File: src/rtl/boron_pkg.sv
// -----------------------------------------------------------------------------
// boron_pkg
// Shared definitions for the BORON XOR layers.
//   BLK_W / LANE_W : block and lane widths.
//   LANE_X1..X4    : lane index of x1..x4 (and y1..y4) within a 64-bit block.
//   boron_xor_enc  : forward XOR layer.
//   boron_xor_dec  : inverse XOR layer. boron_xor_dec(boron_xor_enc(b)) == b.
// -----------------------------------------------------------------------------
package boron_pkg;

    localparam int BLK_W  = 64;
    localparam int LANE_W = 16;

    localparam int LANE_X1 = 0;
    localparam int LANE_X2 = 1;
    localparam int LANE_X3 = 2;
    localparam int LANE_X4 = 3;

    function automatic logic [BLK_W-1:0] boron_xor_enc(input logic [BLK_W-1:0] blk);
        logic [LANE_W-1:0] x1, x2, x3, x4;
        logic [LANE_W-1:0] y1, y2, y3, y4;
        x1 = blk[LANE_X1*LANE_W +: LANE_W];
        x2 = blk[LANE_X2*LANE_W +: LANE_W];
        x3 = blk[LANE_X3*LANE_W +: LANE_W];
        x4 = blk[LANE_X4*LANE_W +: LANE_W];
        y3 = x1 ^ x3;
        y4 = x1 ^ x3 ^ x4;
        y2 = x2 ^ x4;
        y1 = x1 ^ x2 ^ x4;
        return {y4, y3, y2, y1};
    endfunction

    // Undo the forward layer lane by lane:
    //   x4 = y3^y4, x2 = y2^x4, x1 = y1^y2, x3 = y3^x1.
    function automatic logic [BLK_W-1:0] boron_xor_dec(input logic [BLK_W-1:0] blk);
        logic [LANE_W-1:0] x1, x2, x3, x4;
        logic [LANE_W-1:0] y1, y2, y3, y4;
        y1 = blk[LANE_X1*LANE_W +: LANE_W];
        y2 = blk[LANE_X2*LANE_W +: LANE_W];
        y3 = blk[LANE_X3*LANE_W +: LANE_W];
        y4 = blk[LANE_X4*LANE_W +: LANE_W];
        x4 = y3 ^ y4;
        x2 = y2 ^ x4;
        x1 = y1 ^ y2;
        x3 = y3 ^ x1;
        return {x4, x3, x2, x1};
    endfunction

endpackage

File: src/rtl/boron_skid_buf.sv
// -----------------------------------------------------------------------------
// boron_skid_buf
// Two-entry valid/ready register slice (main output register + skid register).
// Ports:
//   clk, rst            : clock, asynchronous active-high reset.
//   in_valid, in_ready  : upstream handshake; in_data is the beat payload.
//   out_valid, out_ready: downstream handshake; out_data is the beat payload.
//   occupancy           : number of beats held (0..2), for observation.
//
// Handshake: a beat moves across an interface on a rising edge where valid
// and ready are both 1. A producer holding valid=1 keeps its payload stable
// until ready is seen; out_valid/out_data here obey that rule. in_ready is a
// register (= !skid_valid) with no combinational path from out_ready.
// -----------------------------------------------------------------------------
module boron_skid_buf
    import boron_pkg::*;
#(
    parameter int W = BLK_W
) (
    input  logic         clk,
    input  logic         rst,
    input  logic         in_valid,
    output logic         in_ready,
    input  logic [W-1:0] in_data,
    output logic         out_valid,
    input  logic         out_ready,
    output logic [W-1:0] out_data,
    output logic [1:0]   occupancy
);

    logic         main_valid;
    logic [W-1:0] main_data;
    logic         skid_valid;
    logic [W-1:0] skid_data;
    logic         accept;
    logic         drain;

    assign accept = in_valid & in_ready;
    assign drain  = main_valid & out_ready;

    always_ff @(posedge clk or posedge rst) begin
        if (rst) begin
            main_valid <= 1'b0;
            main_data  <= '0;
            skid_valid <= 1'b0;
            skid_data  <= '0;
        end else if (drain) begin
            if (skid_valid) begin
                // in_ready is low while skid is full, so no accept here.
                main_data  <= skid_data;
                skid_valid <= 1'b0;
            end else if (accept) begin
                main_data <= in_data;
            end else begin
                main_valid <= 1'b0;
            end
        end else if (accept) begin
            if (main_valid) begin
                skid_data  <= in_data;
                skid_valid <= 1'b1;
            end else begin
                main_data  <= in_data;
                main_valid <= 1'b1;
            end
        end
    end

    assign in_ready  = ~skid_valid;
    assign out_valid = main_valid;
    assign out_data  = main_data;
    assign occupancy = {1'b0, main_valid} + {1'b0, skid_valid};

endmodule

File: src/rtl/boron_xor_encrypt_stage.sv
// -----------------------------------------------------------------------------
// boron_xor_encrypt_stage
// Registered BORON encryption XOR layer with a 2-entry skid buffer.
// Ports:
//   clk_i, rst_i              : clock, asynchronous active-high reset.
//   in_valid_i, in_ready_o    : input handshake.
//   data_i                    : plaintext-side block (x1=[15:0] .. x4=[63:48]).
//   bypass_i                  : per-beat; 1 passes data_i through unchanged.
//   out_valid_o, out_ready_i  : output handshake.
//   data_o                    : transformed block (y1..y4 in x1..x4 positions).
//   blk_cnt_o                 : delivered beats modulo 2^CNT_W.
// -----------------------------------------------------------------------------
module boron_xor_encrypt_stage
    import boron_pkg::*;
#(
    parameter int CNT_W = 32
) (
    input  logic             clk_i,
    input  logic             rst_i,
    input  logic             in_valid_i,
    output logic             in_ready_o,
    input  logic [63:0]      data_i,
    input  logic             bypass_i,
    output logic             out_valid_o,
    input  logic             out_ready_i,
    output logic [63:0]      data_o,
    output logic [CNT_W-1:0] blk_cnt_o
);

    logic [BLK_W-1:0] enc_data;
    logic [1:0]       occupancy;
    logic [CNT_W-1:0] blk_cnt;

    // Transform before registering so the stored beat is already final.
    assign enc_data = bypass_i ? data_i : boron_xor_enc(data_i);

    boron_skid_buf #(
        .W (BLK_W)
    ) u_skid (
        .clk       (clk_i),
        .rst       (rst_i),
        .in_valid  (in_valid_i),
        .in_ready  (in_ready_o),
        .in_data   (enc_data),
        .out_valid (out_valid_o),
        .out_ready (out_ready_i),
        .out_data  (data_o),
        .occupancy (occupancy)
    );

    always_ff @(posedge clk_i or posedge rst_i) begin
        if (rst_i) begin
            blk_cnt <= '0;
        end else if (out_valid_o && out_ready_i) begin
            blk_cnt <= blk_cnt + CNT_W'(1);
        end
    end

    assign blk_cnt_o = blk_cnt;

    // Occupancy is kept for debug probing only.
    logic unused_occ;
    assign unused_occ = ^occupancy;

endmodule

File: config.mk
export PLATFORM = asap7
export DESIGN_NAME = boron_xor_encrypt_stage
export DESIGN_NICKNAME = d
export VERILOG_FILES = /design/src/rtl/boron_pkg.sv /design/src/rtl/boron_skid_buf.sv /design/src/rtl/boron_xor_encrypt_stage.sv
export SDC_FILE = /design/constraint.sdc
export NUM_CORES = 1
export LEC_CHECK = 0
export ABC_AREA = 1
export BUFFER_PORTS_ARGS = -buffer_cell BUFx2_ASAP7_75t_R
export CAP_MARGIN = 30
export CORE_MARGIN = 1
export CORE_UTILIZATION = 58
export CORNER = BC
export DETAILED_ROUTE_END_ITERATION = 10
export HOLD_SLACK_MARGIN = 15.0
export PLACE_DENSITY = 0.82
export SLEW_MARGIN = 40
export SYNTH_ARGS = -nofsm -noshare
export SYNTH_HDL_FRONTEND = slang
export SYNTH_SLANG_ARGS = --single-unit
File: constraint.sdc
# times in ps, capacitances in fF
create_clock -name clk_i -period 430 [get_ports clk_i]
set_clock_uncertainty 20 [all_clocks]
set_input_delay 64.5 -clock clk_i [delete_from_list [all_inputs] [get_ports clk_i]]
set_output_delay 64.5 -clock clk_i [all_outputs]
set_load 5 [all_outputs]
File: asap7_excerpts/config.mk
# From asap7/config.mk (excerpt)
# The design's config.mk overrides what is set with ?=.
export DONT_USE_CELLS          = *x1p*_ASAP7* *xp*_ASAP7*
export DONT_USE_CELLS          += SDF* ICG*
export MIN_ROUTING_LAYER       ?= M2
export MIN_CLK_ROUTING_LAYER   ?= M4
export MAX_ROUTING_LAYER       ?= M7
File: asap7_excerpts/tech.lef
# From asap7/lef/asap7_tech_1x_201209.lef (excerpt)
LAYER M2
  TYPE ROUTING ;
  DIRECTION HORIZONTAL ;
  WIDTH 0.018 ;
  PITCH 0.045 0.036 ;
END M2
LAYER M3
  TYPE ROUTING ;
  DIRECTION VERTICAL ;
  PITCH 0.036 ;
  WIDTH 0.018 ;
END M3
LAYER M4
  TYPE ROUTING ;
  DIRECTION HORIZONTAL ;
  PITCH 0.048 ;
  WIDTH 0.024 ;
END M4
LAYER M5
  TYPE ROUTING ;
  DIRECTION VERTICAL ;
  PITCH 0.048 ;
  WIDTH 0.024 ;
END M5
LAYER M6
  TYPE ROUTING ;
  DIRECTION HORIZONTAL ;
  PITCH 0.064 ;
  WIDTH 0.032 ;
END M6
LAYER M7
  TYPE ROUTING ;
  DIRECTION VERTICAL ;
  PITCH 0.064 ;
  WIDTH 0.032 ;
  TYPE ROUTING ;
  DIRECTION VERTICAL ;
END M7
# From asap7/lef/asap7sc7p5t_28_R_1x_220121a.lef (excerpt)
SITE asap7sc7p5t
  CLASS CORE ;
  SIZE 0.054 BY 0.270 ;
END asap7sc7p5t
File: asap7_excerpts/setRC.tcl
# From asap7/setRC.tcl (excerpt)
# kohm/um and fF/um, for estimates until the routed wires are extracted.
set_layer_rc -layer M2 -resistance 4.62311E-02 -capacitance 1.84542E-01
set_layer_rc -layer M3 -resistance 3.63251E-02 -capacitance 1.53955E-01
set_layer_rc -layer M4 -resistance 2.03083E-02 -capacitance 1.89434E-01
set_layer_rc -layer M5 -resistance 1.93005E-02 -capacitance 1.71593E-01
set_layer_rc -layer M6 -resistance 1.18619E-02 -capacitance 1.76146E-01
set_layer_rc -layer M7 -resistance 1.25311E-02 -capacitance 1.47030E-01
set_wire_rc -signal -resistance 3.23151E-02 -capacitance 1.73323E-01
set_wire_rc -clock -resistance 5.13971E-02 -capacitance 1.44549E-01
File: asap7_excerpts/cells.lib
/* An excerpt, not the whole library; the values are those that the flow read. It holds, for a
   selection of cell families, the type with the most instances after synthesis of run 1. It also
   covers part of the worst setup path after layout of run 1. Some of that path's arcs have their
   delay table, with only the index points near the path's slews and loads. Where several tables fit
   an arc's edges, the slowest sets its delay; tables that set no delay on this path are left out.
   All files have the units and conditions of the first. Other cells, attributes and tables are
   omitted. */
/* asap7/lib/NLDM/asap7sc7p5t_INVBUF_RVT_FF_nldm_220122.lib.gz */
library (asap7sc7p5t_INVBUF_RVT_FF_nldm_211120) {
  delay_model : table_lookup;
  capacitive_load_unit (1,ff);
  leakage_power_unit : "1pW";
  time_unit : "1ps";
  voltage_unit : "1V";
  nom_temperature : 0;
  nom_voltage : 0.77;
  operating_conditions (PVT_0P77V_0C) {
    process : 1;
    temperature : 0;
    voltage : 0.77;
  }
  lu_table_template (delay_template_7x7_x1) {
    variable_1 : input_net_transition;
    variable_2 : total_output_net_capacitance;
  }
  cell (INVx1_ASAP7_75t_R) {
    area : 0.04374;
    leakage_power () {
      value : 32.6162;
    }
    pin (Y) {
      direction : output;
      function : "!A";
      max_capacitance : 46.08;
    }
    pin (A) {
      direction : input;
      capacitance : 0.683716;
      rise_capacitance : 0.683678;
      fall_capacitance : 0.683716;
    }
  }
  cell (INVx3_ASAP7_75t_R) {
    area : 0.0729;
    pin (Y) {
      direction : output;
      function : "!A";
      max_capacitance : 92.16;
      timing () {
        related_pin : "A";
        timing_sense : negative_unate;
        timing_type : combinational;
        cell_rise (delay_template_7x7_x1) {
          index_1 ("10, 20, 40");
          index_2 ("2.88, 5.76");
          values ( \
            "7.24391, 9.95335", \
            "9.47072, 13.0249", \
            "12.661, 17.4437" \
          );
        }
      }
    }
    pin (A) {
      direction : input;
      capacitance : 1.95945;
      rise_capacitance : 1.95867;
      fall_capacitance : 1.95945;
    }
  }
}
/* asap7/lib/NLDM/asap7sc7p5t_OA_RVT_FF_nldm_211120.lib.gz */
library (asap7sc7p5t_OA_RVT_FF_nldm_211120) {
  lu_table_template (delay_template_7x7_x1) {
    variable_1 : input_net_transition;
    variable_2 : total_output_net_capacitance;
  }
  cell (OAI21x1_ASAP7_75t_R) {
    area : 0.11664;
    leakage_power () {
      value : 91.5746;
    }
    pin (Y) {
      direction : output;
      function : "(!A1 * !A2) + (!B)";
      max_capacitance : 46.08;
      timing () {
        related_pin : "B";
        timing_sense : negative_unate;
        timing_type : combinational;
        when : "(!A1 * A2)";
        cell_fall (delay_template_7x7_x1) {
          index_1 ("10, 20, 40, 80");
          index_2 ("0.72, 1.44");
          values ( \
            "7.78411, 9.36725", \
            "9.66994, 11.7389", \
            "12.1052, 14.8063", \
            "15.1958, 18.5703" \
          );
        }
      }
    }
    pin (A1) {
      direction : input;
      capacitance : 1.23921;
      rise_capacitance : 1.23921;
      fall_capacitance : 1.22492;
    }
    pin (A2) {
      direction : input;
      capacitance : 1.07892;
      rise_capacitance : 1.07761;
      fall_capacitance : 1.07892;
    }
    pin (B) {
      direction : input;
      capacitance : 1.37889;
      rise_capacitance : 1.37827;
      fall_capacitance : 1.37889;
    }
  }
}
/* asap7/lib/NLDM/asap7sc7p5t_SIMPLE_RVT_FF_nldm_211120.lib.gz */
library (asap7sc7p5t_SIMPLE_RVT_FF_nldm_250407) {
  lu_table_template (delay_template_7x7) {
    variable_1 : input_net_transition;
    variable_2 : total_output_net_capacitance;
  }
  cell (AND3x4_ASAP7_75t_R) {
    area : 0.20412;
    pin (Y) {
      direction : output;
      function : "(A * B * C)";
      max_capacitance : 184.32;
      timing () {
        related_pin : "B";
        timing_sense : positive_unate;
        timing_type : combinational;
        cell_rise (delay_template_7x7) {
          index_1 ("5, 10, 20");
          index_2 ("23.04, 46.08");
          values ( \
            "36.6061, 52.3775", \
            "37.7522, 53.5345", \
            "39.8585, 55.6208" \
          );
        }
      }
    }
    pin (A) {
      direction : input;
      capacitance : 1.08526;
      rise_capacitance : 1.08323;
      fall_capacitance : 1.08526;
    }
    pin (B) {
      direction : input;
      capacitance : 1.04071;
      rise_capacitance : 1.04071;
      fall_capacitance : 1.00843;
    }
    pin (C) {
      direction : input;
      capacitance : 1.07619;
      rise_capacitance : 1.07619;
      fall_capacitance : 1.0428;
    }
  }
  cell (NOR2x2_ASAP7_75t_R) {
    area : 0.1458;
    pin (Y) {
      direction : output;
      function : "(!A * !B)";
      max_capacitance : 92.16;
      timing () {
        related_pin : "A";
        timing_sense : negative_unate;
        timing_type : combinational;
        cell_fall (delay_template_7x7) {
          index_1 ("40, 80, 160");
          index_2 ("11.52, 23.04, 46.08");
          values ( \
            "29.9906, 43.7167, 70.5953", \
            "39.1611, 55.9979, 83.5882", \
            "51.4539, 73.5418, 107.884" \
          );
        }
      }
    }
    pin (A) {
      direction : input;
      capacitance : 2.10831;
      rise_capacitance : 2.03878;
      fall_capacitance : 2.10831;
    }
    pin (B) {
      direction : input;
      capacitance : 2.22658;
      rise_capacitance : 2.22658;
      fall_capacitance : 2.22236;
    }
  }
}
/* asap7/lib/NLDM/asap7sc7p5t_SEQ_RVT_FF_nldm_220123.lib */
library (asap7sc7p5t_SEQ_RVT_FF_nldm_220123) {
  lu_table_template (delay_template_7x7) {
    variable_1 : input_net_transition;
    variable_2 : total_output_net_capacitance;
  }
  cell (DFFASRHQNx1_ASAP7_75t_R) {
    area : 0.37908;
    leakage_power () {
      value : 190.671;
    }
    pin (QN) {
      direction : output;
      function : "IQN";
      max_capacitance : 46.08;
      timing () {
        related_pin : "CLK";
        timing_sense : non_unate;
        timing_type : rising_edge;
        cell_fall (delay_template_7x7) {
          index_1 ("10, 20");
          index_2 ("1.44, 2.88, 5.76");
          values ( \
            "41.9779, 48.2945, 57.9249", \
            "44.7739, 51.0991, 60.73" \
          );
        }
      }
    }
    pin (CLK) {
      direction : input;
      capacitance : 0.503152;
      rise_capacitance : 0.503152;
      fall_capacitance : 0.502958;
    }
    pin (D) {
      direction : input;
      capacitance : 0.623429;
      rise_capacitance : 0.623429;
      fall_capacitance : 0.620511;
    }
    pin (RESETN) {
      direction : input;
      capacitance : 0.802909;
      rise_capacitance : 0.802909;
      fall_capacitance : 0.800303;
    }
    pin (SETN) {
      direction : input;
      capacitance : 1.16446;
      rise_capacitance : 1.16211;
      fall_capacitance : 1.16446;
    }
    ff (IQN,IQNN) {
      clear : "!SETN";
      clocked_on : "CLK";
      next_state : "!D";
      preset : "!RESETN";
    }
  }
}
## Use of the excerpt's cells after synthesis of run 1

Instances and area:

| cell | number | total area (µm²) |
|---|---|---|
| INVx1 | 237 | 10.366 |
| DFFASRHQNx1 | 162 | 61.411 |
| OAI21x1 | 129 | 15.047 |
| NOR2x2 | 3 | 0.437 |
| AND3x4 | 1 | 0.204 |
| INVx3 | 1 | 0.073 |
| types not in the excerpt (21) | 447 | 50.884 |
| total | 980 | 138.423 |

## Cell delays on the worst setup path of the routed design of run 1

With extracted wires. A load is pins plus wire; the timer also models wire resistance, so a delay can differ from the table's value at that load.

- Path type: reg2reg
- Launch clock arrival: 62.3 ps

Arcs:

| cell | timing arc | edges | input wire delay (ps) | slew at the input (ps) | output load (fF) | arc delay (ps) |
|---|---|---|---|---|---|---|
| DFFASRHQNx1 | CLK -> QN | rise -> fall | 0.0 | 12.9 | 4.94 | 55.8 |
| INVx3 | A -> Y | fall -> rise | 0.3 | 38.7 | 4.35 | 14.7 |
| AND3x4 | B -> Y | rise -> rise | 0.3 | 18.7 | 43.57 | 47.6 |
| NOR2x2 | A -> Y | rise -> fall | 0.9 | 79.6 | 37.35 | 68.6 |
| BUFx6f | A -> Y | fall -> fall | 10.1 | 119.4 | 30.80 | 43.1 |
| AOI22x1 | A1 -> Y | fall -> rise | 5.5 | 38.1 | 1.57 | 20.0 |
| OAI21x1 | B -> Y | rise -> fall | 0.1 | 25.0 | 0.88 | 10.8 |

- Arrival time: 340.2 ps
- Required time: 463.7 ps
- Slack: 123.5 ps

==> results of run 1 <==
-- power breakdown --
part           internal, mW  total [mW]  leakage (nW)  switching, mW
logic                 0.508        1.38          55.8          0.876
clock network         0.258       0.477          4.10          0.220
registers             0.898        1.01          18.9          0.111
-- final cells by class --
cell class | count | area (µm²) | area share [%]
clock buffers | 22 | 3.89 | 2.31
flip-flops and latches | 162 | 61.4 | 36.5
multi-input cells | 534 | 62.1 | 36.8
well taps | 112 | 3.27 | 1.94
clock inverters | 9 | 0.700 | 0.415
tie cells | 162 | 7.09 | 4.21
inverters | 243 | 10.8 | 6.41
repair buffers | 250 | 19.2 | 11.4
-- layout by cell type (no fill, tap or decap), drive strengths merged --
| cell | instances |
|---|---|
| AOI22 | 65 |
| AND3 | 11 |
| DFFASRHQN | 162 |
| NOR2 | 77 |
| NOR3 | 10 |
| OAI21 | 129 |
| AOI21 | 36 |
| INV | 252 |
| XOR2 | 56 |
| OA21 | 34 |
| AND4 | 1 |
| NAND3 | 11 |
| AO21 | 36 |
| OR4 | 1 |
| NAND2 | 61 |
| AND2 | 6 |
| TIEHI | 162 |
| BUF | 272 |
-- logic make-up after synthesis --
group / count (synthesis) / synth area share [%]
AND/OR/NAND/NOR: 178 / 12.7
AO/OA/AOI/OAI: 300 / 25.5
buffers and inverters: 283 / 10.9
flip-flops: 162 / 44.4
XOR/XNOR: 56 / 6.49
other: 1 / 0.0316
-- flip-flops by register name (all words and copies together) (netlist names) --
register	count
u_skid.skid_data	64
u_skid.out_data	64
blk_cnt_o	32
u_skid.skid_valid	1
u_skid.out_valid	1
-- stage by stage --
step                      power (mW)  worst slack (ps)  hold WS, ps  std cells
after detailed placement        2.39               121         27.2       1393
after global routing            2.96               117         17.7       1494
after CTS                       2.88               134         19.1       1494
final                           2.87               123         20.5       1494
after global placement          2.37               121         26.7       1391
after floorplan                 2.16              41.2         24.8       1141
-- metal layers --
| metal | GRT usage [%] | up-vias |
|---|---|---|
| M5 | 2.37 | 0 |
| M6 | 0 | 0 |
| M4 | 3.85 | 97 |
| M2 | 26.3 | 5329 |
| M1 | - | 3684 |
| M7 | 0 | - |
| M3 | 24.7 | 651 |
-- worst max-delay path: cells and delay by family (launching register included) --
| kind | cells | cell delay [ps] |
|---|---|---|
| DFF | 1 | 56 |
| buffers and inverters | 2 | 58 |
| AOI/OAI and AO/OA | 2 | 31 |
| and+or+nand+nor | 2 | 116 |
-- synthesized netlist by cell type (all sizes together) --
cell type	count	area share [%]
AND2	6	0.38
AND3	11	0.78
AND4	1	0.074
AO21	36	2.3
AOI21	36	3.0
AOI22	65	6.8
BUF	40	3.1
DFFASRHQN	162	44
INV	243	7.8
NAND2	61	3.9
NAND3	11	1.3
NOR2	77	5.0
NOR3	10	1.3
OA21	34	2.5
OAI21	129	11
OR4	1	0.074
TIEHI	1	0.032
XOR2	56	6.5
-- worst max path at each step --
stage / end / slack (ps) / start / cells after the start
global placement: u_skid.out_data[35] / 121 / out_ready_i / 6
detailed placement: u_skid.out_data[35] / 121 / out_ready_i / 6
global route: u_skid.out_data[49] / 117 / u_skid.out_valid / 6
floorplan: blk_cnt_o[0] / 41 / rst_i / 1
CTS: u_skid.out_data[49] / 134 / u_skid.out_valid / 6
finish: u_skid.out_data[49] / 123 / u_skid.out_valid / 6
==> results.toml, run 1 <==
[synth]
ys_types = 27
ys_seq_elements = 162
netlist_area_um2 = 138
synth.yosys.seq_area_share_pct = 44.4
syn-instance-count = 980
ys_warn_count = 1
avgSynthCellArea_um2 = 0.141

[critical_path]
rr_startpoint = "u_skid.out_valid"
critPathSlowestCell = "NOR2x2"
rr_worst_depth = 6
cp_cell_sequence = "INVx3, AND3x4, NOR2x2, BUFx6f, AOI22x1, OAI21x1"
cp.arrival_ps = 340
r2r_setup_slack_ps = 123
start_kind = "register"
endpoint_kind = "register"
slowest_delay_ps = 69
cp_data_required_time_ps = 464
r2r-end = "u_skid.out_data[49]"
crit_fanout = 30
path_class = "reg2reg"

[timing]
drv_slew = 0
tns_ps = 0
setup_viol = 0
min_period_over_period_pct = 71.3
timing.fmax_mhz = 3260
worst_pin_slew_ps = 154
relSlewSlack_pct = 52.0
hold_viol_final = 0
fin_crit_ps = 307
grt_setup_unrepaired = "false"

[finish]
antenna_cells = 0
finalCoreUtilization_pct = 72.4
drive_gt1_share_pct = 28.3
areaGrowthSynthToFinish_pct = 21.7
n_fill_cell = 1147
finalNetCount = 1439
fin_area_um2 = 168

[global_route]
grt_pass1_vias = 9097
grt_first_pass_wirelength_um = 4590
grt_overflow = 0
grt_max_degree = 72
track_usage_pct = 11.7

[pwr]
p_per_area_nw_per_um2 = 17000
worst_ir_drop_vdd_uv = 6900
p_leak_nw = 78.8

[detailed_routing]
antenna_left = 0
route.m3.wl_um = 1470
dr_wl_m4_um = 354
drt_iter0_markers = 172
vias_per_cell = 6.53
top_layer = "M5"
vias = 9761
post_drt_wl_per_cell_um = 1.90
first_pass_iters = 4
drt_wl_total_um = 2840
wl_m2_um = 948
drc = 0

[outcome]
status = "finished, final reports clean"

[clock_network]
cts_root_buffer = "BUFx4"
cts_buffers = 17
clk_latency_ps = 63
cts.clk_slew.worst_paths_ps = 13
clock_sinks = 162
cts_hold_buf = 70
cts_resized = 0
cts_max_level = 4
cts_tree = "done"
cts_setup_buffers = 0
cts_buffer_depth = 2

[die]
die_w_um = 17.4
start_util_pct = 59.5
dieArea_um2 = 304
io_pins = 167
core_um2 = 233
rows = 56
die_y_um = 17.4

[placement]
portBuffers = 166
dpl.hpwl_um = 2110
gp_congestion = 0.584
place_area_um2 = 159

[hold_path]
holdPathEnd = "u_skid.out_valid"
holdPathStages = 4
hp-class = "in2reg"
worstHoldStart = "in_valid_i"

[run]
maxCapViolations = 0
Note: power is estimated with default switching activity, not from simulation.
==> run 2: changes to the inputs <==
Settings changed: CORE_UTILIZATION 58 to 52, PLACE_DENSITY 0.82 to 0.78.
Clock period 430 ps to 250 ps, I/O delays scaled along.
==> results.toml, run 2 (synthesized netlist as in run 1, its figures left out) <==
[die]
core_um2 = 263
die_y_um = 18.3
dieArea_um2 = 335
start_util_pct = 52.6
die_w_um = 18.3
io_pins = 167
rows = 60

[pwr]
p_leak_nw = 89.6
worst_ir_drop_vdd_uv = 11600
p_clk_share_pct = 16.6
p_per_area_nw_per_um2 = 28100
swShare_pct = 41.9
p_int_mw = 3.02
comb_power_share_pct = 50.1
p_switching_mw = 2.18
p_seq_share_pct = 33.3

[global_route]
grt_max_degree = 42
track_usage_pct = 12.3
grt_first_pass_wirelength_um = 5380
grt_overflow = 0
grt_pass1_vias = 10500

[timing]
fin_crit_ps = 249
relSlewSlack_pct = 58.9
setup_viol = 0
tns_ps = 0
drv_slew = 0
timing.fmax_mhz = 4020
hold_viol_final = 0
min_period_over_period_pct = 99.5
worst_pin_slew_ps = 132

[outcome]
status = "finished, final reports clean"

[clock_network]
cts.clk_slew.worst_paths_ps = 14
cts_max_level = 4
cts_tree = "done"
cts_resized = 0
cts_buffer_depth = 2
cts_buffers = 17
clock_sinks = 162
clk_latency_ps = 64
cts_root_buffer = "BUFx4"

[detailed_routing]
drc = 0
drt_wl_total_um = 3380
vias = 11100
drt_iter0_markers = 174
antenna_left = 0
vias_per_cell = 6.41
post_drt_wl_per_cell_um = 1.96
first_pass_iters = 4

[hold_path]
hp-class = "in2async"

[finish]
final_common_cell = "BUFx2"
drive_gt1_share_pct = 38.2
antenna_cells = 0
finalNetCount = 1661
layout_common_cells = "BUFx2 (442), INVx1 (236), DFFASRHQNx1 (162), TIEHIx1 (162), OAI21x1 (129)"
layout.cells.non_filler = 1724
areaGrowthSynthToFinish_pct = 33.9
fin_area_um2 = 185

[critical_path]
start_kind = "register"
crit_fanout = 16
r2r_setup_slack_ps = 1
cp.arrival_ps = 287
critical_path.startpoint = "u_skid.out_valid"
path_class = "reg2reg"
endpoint_kind = "register"
cp_data_required_time_ps = 288
rr_startpoint = "u_skid.out_valid"

[run]
maxCapViolations = 0

[placement]
gp_congestion = 0.564
dpl.hpwl_um = 2200
portBuffers = 166
place_area_um2 = 160
numPlacedInstances = 1411
## run 2: power groups by stage
stage               Sequential [mW]  Clock (mW)  Combinational [mW]
global placement               1.75           0                2.35
finish                         1.74       0.865                2.61
CTS                            1.74       0.866                2.56
floorplan                      1.75           0                1.95
global route                   1.75       0.894                2.72
detailed placement             1.76           0                2.38
## run 2: repair_timing
| item | in CTS | in global routing |
|---|---|---|
| setup buffers | 0 | 8 |
| hold buffers | 273 | 1 |
| endpoints found under the hold margin | 188 | 1 |
| endpoints found under the setup margin | 0 | 20 |
## run 2: area by class of cell
type / instances / area (µm²)
clock inverters: 10 / 0.919
multi-input cells: 534 / 62.1
clock buffers: 21 / 3.92
flip-flops and latches: 162 / 61.4
fillers: 1250 / 77.9
inverters: 243 / 10.8
tie cells: 162 / 7.09
well taps: 120 / 3.50
repair buffers: 472 / 35.7
## run 2: metrics by stage
| stage | worst slack [ps] | utilization [%] | hold slack [ps] | total power, mW |
|---|---|---|---|---|
| after floorplan | 33.7 | - | 24.1 | 3.70 |
| after CTS | 2.79 | 70.1 | 15.0 | 5.17 |
| final | 1.37 | 70.4 | 17.0 | 5.21 |
| after detailed placement | 15.3 | 60.7 | 27.2 | 4.13 |
| after global placement | 17.6 | 60.7 | 26.8 | 4.10 |
| after global routing | -2.60 | 70.4 | 15.2 | 5.36 |
## run 2: final timing paths
kind,endpoint,cells after the start
min in group clk_i,u_skid.out_data[13],6
max,u_skid.out_data[12],7
max in group asynchronous,u_skid.out_data[28],6
min,u_skid.out_data[61],6
min reg2reg,u_skid.out_data[45],3
max reg2reg,u_skid.out_data[12],7
## run 2: worst max-delay path, stage by stage, from the launching register on
cell and delay (ps):
DFFASRHQNx1 55, INVx3 15, AND3x4 35, NOR2x2 30, BUFx6f 28, AOI22x1 19
OAI21x1 10, BUFx2 17
## run 2: layer usage
layer  vias up  wire [µm]  GRT usage [%]
M1        4128          -              -
M2        6017       1070           26.2
M3         790       1820           27.2
M4         116        373           3.52
M5           0        121           3.11
M6           0          0              0
M7           -          0              0
